===== src/rtl/register_bank_ba.sv =====
// General-purpose register bank with base-address zeroing of register 0
// and a per-register pending scoreboard for outstanding multi-cycle loads.
module register_bank_ba #(
  parameter int unsigned WIDTH      = 32,
  parameter int unsigned NUM_REGS   = 16,
  parameter int unsigned SEL_W      = 4,
  parameter int unsigned R0_BA_GATE = 1
) (
  input  logic             clock,
  input  logic             clear,
  input  logic             wr_en,
  input  logic [SEL_W-1:0] wr_sel,
  input  logic [WIDTH-1:0] BusMuxOut,
  input  logic             rd_en,
  input  logic [SEL_W-1:0] rd_sel,
  input  logic             BAout,
  input  logic             rsv_en,
  input  logic [SEL_W-1:0] rsv_sel,
  output logic [WIDTH-1:0] BusMuxIn,
  output logic             rd_stall,
  output logic [SEL_W:0]   pend_cnt,
  output logic             rsv_err
);

  localparam int unsigned CW = SEL_W + 1;

  logic [WIDTH-1:0]    regs [NUM_REGS];
  logic [NUM_REGS-1:0] valid;
  logic [NUM_REGS-1:0] valid_nxt;
  logic [CW-1:0]       cnt_nxt;
  logic                err_nxt;

  logic [WIDTH-1:0]    sel_data;
  logic                sel_valid;
  logic                sel_hit;
  logic                ba_zero;

  // Next scoreboard state: write sets valid, reserve clears it and wins on a tie.
  always_comb begin
    valid_nxt = valid;
    err_nxt   = rsv_err;
    cnt_nxt   = '0;
    for (int i = 0; i < NUM_REGS; i++) begin
      if (wr_en && (wr_sel == SEL_W'(i))) valid_nxt[i] = 1'b1;
    end
    for (int i = 0; i < NUM_REGS; i++) begin
      if (rsv_en && (rsv_sel == SEL_W'(i))) begin
        valid_nxt[i] = 1'b0;
        if (!valid[i]) err_nxt = 1'b1;
      end
    end
    for (int i = 0; i < NUM_REGS; i++) begin
      if (!valid_nxt[i]) cnt_nxt = cnt_nxt + CW'(1);
    end
  end

  // All state updates on the falling edge; clear discards everything at once.
  always_ff @(negedge clock or negedge clear) begin
    if (!clear) begin
      for (int i = 0; i < NUM_REGS; i++) regs[i] <= '0;
      valid    <= '1;
      pend_cnt <= '0;
      rsv_err  <= 1'b0;
    end else begin
      for (int i = 0; i < NUM_REGS; i++) begin
        if (wr_en && (wr_sel == SEL_W'(i))) regs[i] <= BusMuxOut;
      end
      valid    <= valid_nxt;
      pend_cnt <= cnt_nxt;
      rsv_err  <= err_nxt;
    end
  end

  // Read select; out-of-range selects never hit.
  always_comb begin
    sel_data  = '0;
    sel_valid = 1'b1;
    sel_hit   = 1'b0;
    for (int i = 0; i < NUM_REGS; i++) begin
      if (rd_sel == SEL_W'(i)) begin
        sel_hit   = 1'b1;
        sel_data  = regs[i];
        sel_valid = valid[i];
      end
    end
  end

  assign ba_zero  = (R0_BA_GATE != 0) && BAout && (rd_sel == '0);
  assign rd_stall = clear && rd_en && sel_hit && !sel_valid && !ba_zero;
  assign BusMuxIn = (clear && rd_en && sel_hit && sel_valid && !ba_zero) ? sel_data : '0;

endmodule


===== config.mk =====
export PLATFORM = asap7
export DESIGN_NAME = register_bank_ba
export DESIGN_NICKNAME = d
export VERILOG_FILES = /design/src/rtl/register_bank_ba.sv
export SDC_FILE = /design/constraint.sdc
export NUM_CORES = 1
export LEC_CHECK = 0
export ABC_CLOCK_PERIOD_IN_PS = 1065
export BUFFER_PORTS_ARGS = -buffer_cell BUFx2_ASAP7_75t_R
export CAP_MARGIN = 15
export CORE_ASPECT_RATIO = 1.1
export CORE_MARGIN = 2.5
export CORE_UTILIZATION = 45
export CORNER = TC
export DETAILED_ROUTE_END_ITERATION = 8
export GPL_ROUTABILITY_DRIVEN = 0
export PLACE_DENSITY = 0.6
export SKIP_LAST_GASP = 1
export SYNTH_ARGS = -nofsm -noshare
export SYNTH_HDL_FRONTEND = slang
export SYNTH_SLANG_ARGS = --single-unit

===== constraint.sdc =====
# times in ps, capacitances in fF
create_clock -name clock -period 1065 [get_ports clock]
set_input_delay 159.75 -clock clock [delete_from_list [all_inputs] [get_ports clock]]
set_output_delay 159.75 -clock clock [all_outputs]
set_load 1 [all_outputs]

* Word-level counts from Yosys, hierarchy flattened *
Cells that the tools add are included.

word-level totals
  logic and storage cells = 252
  bits in registers = 534
  bits of input ports = 50

operators by class
  add/subtract/negate cells = 15
  mux-type cells = 129
  reductions and logical operators = 44
  equal/unequal tests = 45

operators with widths
  cell                                            number
  two-way mux 32 bit                              17
  two-way mux 1 bit                               97
  == test 4 bit (second input constant)           24
  adder 5 x 1 -> 5 bit (second input constant)    15
  two-way mux 5 bit                               15
  == test 4 x 3 -> 1 bit (second input constant)  12
  logical AND 1 bit                               39
  == test 4 x 2 -> 1 bit (second input constant)  6
  == test 4 x 1 -> 1 bit (second input constant)  3
  logical NOT 4 bit                               3
  logical NOT 1 bit                               2

* Logic depth before layout (Yosys ltp) *
Gate-level depths: netlist (run 1).

  depth in word-level cells = 35
  mapped depth = 24

==> results.py, run 1 <==
metrics = {
    "outcome": {
        "status": "finished with violations",
        "violations": "negative setup slack",
    },
    "hold_path": {
        "whs_path_depth": 2,
        "min-delay-start": "regs[32]",
        "min-delay-path-class": "register to register",
    },
    "timing": {
        "skew_ps": 9.514,
        "worst_hold_slack_ps": 69.73,
        "worst_pin_slew_ps": 261.0,
        "max_slew_margin": 0.1844,
        "finalSetupTns_ps": -4332,
        "setup_ws_ps": -201.3,
        "report.final.setup_viol": 38,
        "hold_viol_final": 0,
        "drv_slew": 0,
        "rsz0062_at_grt": "true",
    },
    "global_routing": {
        "gr-total-overflow": 0,
        "grt_pass1_vias": 28250,
        "track_usage": 0.09736,
        "grt_max_degree": 137,
        "grt_pass1_wl_mm": 15.26,
    },
    "cts": {
        "cts.sinks": 534,
        "cts.clk_slew.worst_paths_ps": 10,
        "cts_made_buffers": 34,
        "cts-root-buf": "BUFx8",
        "cts_hold_buf": 0,
        "cts_tree": "built",
        "htreeDepth": 2,
        "clk_latency_ps": 108,
        "clockBufferDepth": 3,
    },
    "worst_setup_path": {
        "path_max_fanout": 7,
        "startpoint_type": "primary input",
        "cp_data_arrival_time_ps": 814,
        "rr_startpoint": "valid[0]",
        "end_kind": "register",
        "ff2ff_setup_slack_ps": 380,
        "r2r_cells": 20,
        "crit_type": "primary input to register",
        "cp.required_ps": 613,
        "critPathLaunch": "wr_sel[1]",
    },
    "cells_and_area": {
        "drive_gt1_frac": 0.3528,
        "areaGrowthSynthToFinish_pct": 22.21,
        "final_core_util": 0.5566,
        "layout_commonest_cell": "OA21x2",
        "num-nets-final": 3802,
        "fin_cells": 4056,
        "final_cell_mix": "OA21x2 (619), INVx1 (573), DFFASRHQNx1 (534), TIEHIx1 (534), NAND2x1 (530)",
        "n_antenna_cell": 0,
        "final_cell_area_um2": 483.8,
    },
    "drt": {
        "drt_iter0_drc": 713,
        "wl_per_cell_um": 2.478,
        "drc": 0,
        "wl_mm": 10.05,
        "ant_nets": 0,
        "num_vias": 30440,
        "via_per_inst": 7.505,
        "dr.pass1.iters": 6,
    },
    "floorplan": {
        "die_w_um": 33.28,
        "start_util": 0.4554,
        "rows": 114,
        "die-area_mm2": 0.001202,
        "dieHeight_um": 36.11,
        "coreArea_um2": 869.3,
        "ios": 89,
    },
    "pwr": {
        "seqPwrFrac": 0.334,
        "p_int_mw": 1.618,
        "cellPowerDensity_mw_per_mm2": 5077,
        "p_sw_mw": 0.8381,
        "pwr-share-clk": 0.297,
        "power_frac_comb": 0.370,
        "sw_frac_of_total": 0.3412,
        "leakagePower_nw": 345.6,
        "ir_drop_mv": 3.133,
    },
    "place": {
        "io_buffers": 88,
        "dp.cells": 3410,
        "dp_hpwl_mm": 6.315,
        "place_area_um2": 439.0,
    },
    "synth": {
        "ys_warn_count": 1,
        "syn_avg_cell_area_um2": 0.1589,
        "yosys.cell_types.count": 44,
        "synth_compound_area_frac": 0.2738,
        "synth_area_leaders": "DFFASRHQNx1 (51%), OA21x2 (16%), NAND2x1 (12%), BUFx2 (4.0%), OA211x2 (2.9%)",
        "syn_inst": 2491,
        "seq_area_frac_synth": 0.5113,
        "synth_xor_area_frac": 0.008544,
        "synth_comb_area_leader": "compound AO/OA/AOI/OAI gates",
        "synth.cell_area_um2": 395.9,
        "async_reset_ff_frac": 1.000,
        "synth_ff_type": "DFFASRHQNx1",
        "yosys.area.top_type": "DFFASRHQNx1",
        "synth_top_area_frac": 0.5113,
        "ys_ff_latch": 534,
        "synthSimpleGateAreaFrac": 0.1564,
        "yosys.area_share.adder": 0.003720,
    },
    "job": {
        "drv_cap": 0,
    },
}
-- cell type report --
class / instances / area (um2)
fill: 4691 / 385.5
sequential: 534 / 202.4
multi-input combinational: 1694 / 175.6
timing repair buffer: 379 / 34.90
clock inverter: 549 / 24.55
tie: 534 / 23.36
clock buffer: 43 / 12.83
tap: 286 / 8.340
inverter: 37 / 1.779
-- final timing paths --
check / end
worst max-delay path: pend_cnt[3]
max in group asynchronous: regs[490]
min in group asynchronous: regs[51]
worst min register to register: regs[32]
worst min-delay path: regs[32]
worst max register to register: pend_cnt[3]
-- worst max-delay path, stage by stage --
cell      delay [ps]
BUFx12f           14
BUFx12f           17
OR5x1             49
AO32x1            40
XOR2x2            40
XNOR2x2           38
XNOR2x2           30
XNOR2x2           40
FAx1              50
BUFx3             27
XOR2x2            38
XNOR2x2           39
AOI211x1          25
FAx1              48
BUFx3             27
NOR2x2            12
INVx2             10
OR4x1             37
AOI211x1          17
AO31x2            31
XOR2x1            21
-- cells by family after synthesis --
| group | count (synthesis) |
|---|---|
| xor gates and xnor gates | 21 |
| DFF | 534 |
| and+or+nand+nor | 693 |
| buffers and inverters | 262 |
| other | 1 |
| adders and majority gates | 9 |
| AOI/OAI and AO/OA | 971 |
-- metal layers --
| metal | up-vias | part of all wire | GRT usage | wire (um) |
|---|---|---|---|---|
| M1 | 10720 | - | - | - |
| M7 | - | 0 | 0 | 0 |
| M6 | 0 | 0 | 0 | 0 |
| M2 | 17140 | 0.36 | 0.2259 | 3651 |
| M5 | 0 | 0.026 | 0.02584 | 260 |
| M4 | 290 | 0.13 | 0.03821 | 1346 |
| M3 | 2292 | 0.48 | 0.1889 | 4790 |
-- registers in the layout, indices dropped and copies added (netlist names) --
signal    cells
rsv_err       1
valid        16
pend_cnt      5
regs        512
-- metrics by stage --
step | power, mW | setup WS, ps
final | 2.456 | -201.3
after global placement | 1.789 | -332.0
after global routing | 2.556 | -215.6
after floorplan | 1.568 | -332.7
after CTS | 2.443 | -198.0
after detailed placement | 1.801 | -342.7
-- repair_timing --
| item | 4_1_cts | 5_1_grt |
|---|---|---|
| setup endpoints to repair | 38 | 38 |
| hold endpoints to repair | 0 | 0 |
| resized for setup | 63 | 15 |
| pin swaps | 54 | 42 |
| setup buffers | 31 | 20 |
| cloned | 3 | 1 |
-- Yosys cell counts (8+ instances only) --
master       number
AND3x1           43
OA222x2          30
DFFASRHQNx1     534
AO22x1            8
NOR2x1           10
OA211x2          97
BUFx2           217
AOI211x1         29
AND4x1           12
OA22x2           57
XNOR2x2          15
AO32x1           36
OR2x2            11
AO21x1           63
AO221x1           8
AOI21x1          10
OR4x1            20
AND2x2           34
NAND2x1         532
OA21x2          619
OR3x1            15
INVx1            35
-- power by group through the flow --
stage	sequential (mW)	combinational [mW]	clock, mW
2_1_floorplan	0.817	0.637	0.114
3_3_place_gp	0.825	0.849	0.114
3_5_place_dp	0.828	0.860	0.114
4_1_cts	0.820	0.893	0.731
5_1_grt	0.826	0.946	0.784
6_report	0.820	0.908	0.728
Note: power is estimated with default switching activity, not from simulation.
==> inputs of run 2 (changes only) <==
- ABC_CLOCK_PERIOD_IN_PS: 1065 -> 1420
- CORE_ASPECT_RATIO: 1.1 -> 0.6
- CTS_CLUSTER_SIZE: default -> 28
- clock period: 1065 -> 1420 ps (I/O delays scaled with it)
==> run 2 against run 1 <==
Effect of this change:
- the run still ends with negative setup slack unresolved
- register-to-register slack better by 360 ps
- final cell count shrank 3.7%
- clock power down 26%
- global-route usage barely moved
- total power down 26%
- clock-buffer cell count fell by 3
- critical path depth increased by 1
- worst hold slack got worse by 0.40 ps
- via count rose by 0.52%
==> results.py, run 2 (same netlist as run 1, synthesis figures left out) <==
metrics = {
    "cells_and_area": {
        "top_regs": "regs: 512 flops, valid: 16 flops, pend_cnt: 5 flops",
        "num-nets-final": 3727,
        "final_cell_mix": "OA21x2 (619), INVx1 (565), DFFASRHQNx1 (534), TIEHIx1 (534), NAND2x1 (530)",
        "areaGrowthSynthToFinish_pct": 19.70,
        "final_cell_area_um2": 473.9,
        "largest_reg_flops": 512,
        "largest_register": "regs",
        "drive_gt1_frac": 0.3412,
        "n_fill_cell": 4597,
        "n_antenna_cell": 0,
        "layout_commonest_cell": "OA21x2",
    },
    "cts": {
        "htreeDepth": 1,
        "cts.clk_slew.worst_paths_ps": 10,
        "clk_latency_ps": 122,
        "cts_made_buffers": 30,
        "cts-root-buf": "BUFx8",
        "cts_tree": "built",
        "clockBufferDepth": 3,
        "cts.sinks": 534,
    },
    "floorplan": {
        "die_w_um": 43.29,
        "dieHeight_um": 27.98,
        "start_util": 0.4566,
        "rows": 84,
        "coreArea_um2": 867.1,
        "die-area_mm2": 0.001211,
        "ios": 89,
    },
    "pwr": {
        "cellPowerDensity_mw_per_mm2": 3817,
        "leakagePower_nw": 333.9,
        "power_mw": 1.809,
        "ir_drop_mv": 2.366,
    },
    "global_routing": {
        "track_usage": 0.09686,
        "grt_pass1_vias": 28310,
        "grt_pass1_wl_mm": 15.26,
        "gr-total-overflow": 0,
        "grt_max_degree": 123,
    },
    "drt": {
        "wl_per_cell_um": 2.585,
        "wl_mm": 10.10,
        "num_vias": 30600,
        "drc": 0,
        "drt_iter0_drc": 707,
        "dr.pass1.iters": 4,
        "ant_nets": 0,
        "via_per_inst": 7.832,
    },
    "outcome": {
        "violations": "negative setup slack",
        "status": "finished with violations",
    },
    "timing": {
        "skew_ps": 8.270,
        "hold_viol_final": 0,
        "max_slew_margin": 0.1359,
        "drv_slew": 0,
        "worst_pin_slew_ps": 276.5,
        "report.final.setup_viol": 10,
        "setup_ws_ps": -74.10,
        "rsz0062_at_grt": "true",
    },
    "worst_setup_path": {
        "cpMostUsedCell": "XNOR2x2",
        "crit_type": "primary input to register",
        "cp_slowest_cell": "OR5x1",
        "end_kind": "register",
        "cp.required_ps": 805,
        "rr_startpoint": "valid[0]",
        "r2r-end": "pend_cnt[3]",
        "ff2ff_setup_slack_ps": 737,
        "cp_data_arrival_time_ps": 879,
        "path_max_fanout": 4,
        "startpoint_type": "primary input",
        "cp_cell_sequence": "BUFx12f, INVx5, OR5x1, AOI22x1, XOR2x2, XNOR2x2, XNOR2x2, XNOR2x2, XNOR2x2, FAx1, BUFx3, XOR2x2, XNOR2x2, AOI211x1, FAx1, BUFx3, NOR2x2, INVx2, OR4x1, AOI211x1, AO31x2, XOR2x1",
        "cp_slowest_stage_delay_ps": 56,
        "r2r_cells": 19,
    },
    "hold_path": {
        "min-delay-path-class": "register to register",
        "whs_path_depth": 2,
        "min-delay-start": "regs[36]",
        "worstHoldEndpoint": "regs[36]",
    },
    "place": {
        "dp_hpwl_mm": 6.244,
        "post-place-ws_ps": -211.7,
        "place_area_um2": 427.7,
        "io_buffers": 88,
    },
    "job": {
        "drv_cap": 0,
    },
}
run 2: cell types whose count changed in the layout (fill, tap and decap cells not counted), moves of 2 or more:
cell     previous run  this run
BUFx2              50        56
BUFx3             310       235
BUFx6f              7         9
BUFx4f              0         3
BUFx8               6         4
INVx1             573       565
BUFx10              9         7
BUFx16f            32        27
INVx3               3        10
run 2: metrics by stage:
stage / instances / hold WS, ps / setup TNS, ps / util
after global placement: 3235 / 69.31 / -835.6 / 0.4933
final: 3907 / 69.33 / -329.4 / 0.5465
after global routing: 3907 / 70.26 / -648.0 / 0.5465
after detailed placement: 3235 / 69.30 / -875.6 / 0.4933
after CTS: 3865 / 69.23 / -354.0 / 0.5411
after floorplan: 3024 / 63.04 / -812.5 / -
run 2: report_power, final:
part / switching, mW / internal (mW) / total (mW) / leakage, nW
combinational: 0.272 / 0.382 / 0.654 / 197
sequential: 0.0661 / 0.549 / 0.615 / 103
clock: 0.291 / 0.248 / 0.540 / 34.0
run 2: worst max-delay path by stage:
stage                   to  cells past startpoint  slack, ps  startpoint
3_5_place_dp   pend_cnt[3]                     22       -212       wr_en
5_1_grt        pend_cnt[3]                     22        -88       wr_en
6_report       pend_cnt[3]                     22        -74       wr_en
2_1_floorplan  pend_cnt[3]                     22       -208   wr_sel[1]
4_1_cts        pend_cnt[3]                     22        -66       wr_en
3_3_place_gp   pend_cnt[3]                     22       -202       wr_en
run 2: critical path, delay by kind of cell:
kind                       cells  cell delay [ps]
AOI/OAI and AO/OA              4              106
xor gates and xnor gates       8              269
adders and majority gates      2               97
buffers and inverters          5               84
and+or+nand+nor                3              104
run 2: per-layer routing:
layer,wire [um],GRT usage
M4,1306,0.03671
M3,4679,0.1802
M7,0,0
M6,0,0
M5,365,0.02924
M2,3747,0.2311
run 2: layout make-up:
cell class              count  area [um2]  share of cell area
multi-input cells        1694       175.5              0.3703
repair buffers            308       27.70             0.05846
flip-flops and latches    534       202.4              0.4272
tie cells                 534       23.36             0.04929
clock buffers              40       11.93             0.02517
clock inverters           549       25.06             0.05289
well taps                 211       6.153             0.01298
inverters                  37       1.779            0.003754
run 2: timing repair:
item	CTS	global route
setup buffers	41	39
cloned	1	2
resized for setup	36	25
hold buffers	0	0
pin swaps	31	26
endpoints found under the setup margin	34	37
endpoints found under the hold margin	0	0
==> inputs of run 3 (changes only) <==
- ABC_CLOCK_PERIOD_IN_PS: 1420 -> 1790
- BUFFER_PORTS_ARGS: -buffer_cell BUFx2_ASAP7_75t_R -> default
- DONT_BUFFER_PORTS: default -> 1
- PLACE_DENSITY: 0.6 -> 0.59
- clock period: 1420 -> 1790 ps (I/O delays scaled with it)
==> run 3 against run 2 <==
Effect of this change:
- the flow finishes with violations (max-slew violations)
- sequential power fell by 20%
- clock power fell by 19%
- critical path depth fell by 2
==> results.py, run 3 (same netlist as run 1, synthesis figures left out) <==
metrics = {
    "global_routing": {
        "grt_pass1_vias": 27670,
        "gr-total-overflow": 0,
        "track_usage": 0.09665,
        "grt_max_degree": 320,
        "grt_pass1_wl_mm": 15.11,
    },
    "timing": {
        "worst_hold_slack_ps": 69.43,
        "drv_slew": 46,
        "max_slew_margin": -0.1366,
        "hold_viol_final": 0,
        "rsz0062_at_grt": "false",
        "skew_ps": 8.587,
        "report.final.setup_viol": 0,
        "worst_pin_slew_ps": 363.7,
    },
    "floorplan": {
        "ios": 89,
        "dieHeight_um": 27.98,
        "die-area_mm2": 0.001211,
        "rows": 84,
        "die_w_um": 43.29,
        "start_util": 0.4566,
        "coreArea_um2": 867.1,
    },
    "cells_and_area": {
        "multiInputGateArea_um2": 175.4,
        "top_regs": "regs: 512 flops, valid: 16 flops, pend_cnt: 5 flops",
        "n_antenna_cell": 0,
        "final_cell_mix": "OA21x2 (619), INVx1 (571), DFFASRHQNx1 (534), TIEHIx1 (534), NAND2x1 (531)",
        "largest_reg_flops": 512,
        "drive_gt1_frac": 0.2970,
        "n_fill_cell": 4540,
        "largest_register": "regs",
        "ff_latch_area_um2": 202.4,
        "areaGrowthSynthToFinish_pct": 15.44,
        "layout_commonest_cell": "OA21x2",
        "num-nets-final": 3511,
    },
    "drt": {
        "num_vias": 29600,
        "drt_iter0_drc": 633,
        "wl_m2_mm": 3.690,
        "wl_per_cell_um": 2.726,
        "dr.pass1.iters": 6,
        "wl_mm": 10.07,
        "ant_nets": 0,
        "dr_wl_m4_mm": 1.354,
        "via_per_inst": 8.016,
        "drc": 0,
        "wl_m3_mm": 4.645,
    },
    "worst_setup_path": {
        "startpoint_type": "primary input",
        "cp.required_ps": 988,
        "rr_startpoint": "valid[1]",
        "cp_data_arrival_time_ps": 944,
        "r2r_cells": 18,
        "r2r-end": "pend_cnt[3]",
        "ff2ff_setup_slack_ps": 1090,
        "end_kind": "register",
        "crit_type": "primary input to register",
        "path_max_fanout": 5,
    },
    "cts": {
        "cts.clk_slew.worst_paths_ps": 10,
        "cts-root-buf": "BUFx8",
        "cts_post_setup_buffers_inserted": 0,
        "clockBufferDepth": 3,
        "cts.sinks": 534,
        "cts_tree": "built",
        "cts_hold_buf": 0,
        "clk_latency_ps": 122,
        "cts_made_buffers": 30,
        "htreeDepth": 1,
        "cts_resized": 0,
    },
    "pwr": {
        "leakagePower_nw": 311.6,
        "power_mw": 1.407,
        "ir_drop_mv": 2.502,
        "cellPowerDensity_mw_per_mm2": 3078,
    },
    "hold_path": {
        "min-delay-path-class": "register to register",
        "worstHoldEndpoint": "regs[109]",
        "whs_path_depth": 2,
        "min-delay-start": "regs[109]",
    },
    "outcome": {
        "violations": "max-slew violations",
        "status": "finished with violations",
    },
    "job": {
        "drv_cap": 0,
    },
    "place": {
        "io_buffers": 0,
        "dp_hpwl_mm": 6.038,
    },
}
-- run 3: cell count changes in the layout (fill, tap and decap cells not counted), moves of 2 or more --
cell,previous run,this run
AO22x2,3,0
BUFx4f,3,0
NOR2x2,2,0
NOR2x1,8,10
BUFx6f,9,7
BUFx24,4,11
AO22x1,5,8
BUFx3,235,80
INVx3,10,7
INVx2,5,3
INVx1,565,571
BUFx2,56,0
BUFx12f,3,0
BUFx10,7,3
-- run 3: worst max-delay path, stage by stage --
cell and delay (ps):
INVx1 12, OR5x1 59, AOI22x1 26, XOR2x2 33
XNOR2x2 32, XNOR2x2 38, XNOR2x2 30, XNOR2x2 39
FAx1 49, BUFx3 27, OR3x1 32, AND3x4 32
AND2x2 21, OA211x2 30, OR5x1 62, OA21x2 34
OR4x1 42, AOI211x1 19, AO31x2 32, XOR2x1 22
-- run 3: how the worst max path moves through the flow --
stage,startpoint,to,cells past startpoint
floorplan,wr_sel[1],pend_cnt[3],22
global placement,wr_en,pend_cnt[3],20
detailed placement,wr_en,pend_cnt[3],20
CTS,wr_en,pend_cnt[3],20
global route,wr_en,pend_cnt[3],20
finish,wr_en,pend_cnt[3],20
-- run 3: report_power, final --
part	total (mW)	leakage [nW]	switching, mW	internal, mW
clock network	0.439	35.4	0.232	0.208
registers	0.490	103	0.0543	0.436
logic	0.477	173	0.200	0.277
-- run 3: per-layer routing --
metal  share of wire  global-route usage
M2              0.37              0.2237
M3              0.46              0.1801
M4              0.13             0.04183
M5             0.037             0.03089
M6          0.000099                   0
M7                 0                   0
-- run 3: area by class of cell --
| class | count | area share |
|---|---|---|
| clock inverter | 550 | 0.05481 |
| inverter | 37 | 0.003701 |
| multi-input combinational | 1694 | 0.3838 |
| clock buffer | 40 | 0.02788 |
| tap | 211 | 0.01346 |
| timing repair buffer | 92 | 0.02233 |
| tie | 534 | 0.05111 |
| sequential | 534 | 0.4429 |
-- run 3: metrics by stage --
stage                     setup WS [ps]  area [um2]  utilization  TNS, ps  instances
after floorplan                  -78.96       420.0            -   -210.9       3024
after global placement           -58.54       418.0       0.4820   -182.2       3100
after detailed placement         -64.10       418.0       0.4820   -194.4       3100
after CTS                         57.64       455.7       0.5256        0       3689
after global routing              35.52       457.0       0.5271        0       3692
final                             44.81       457.0       0.5271        0       3692
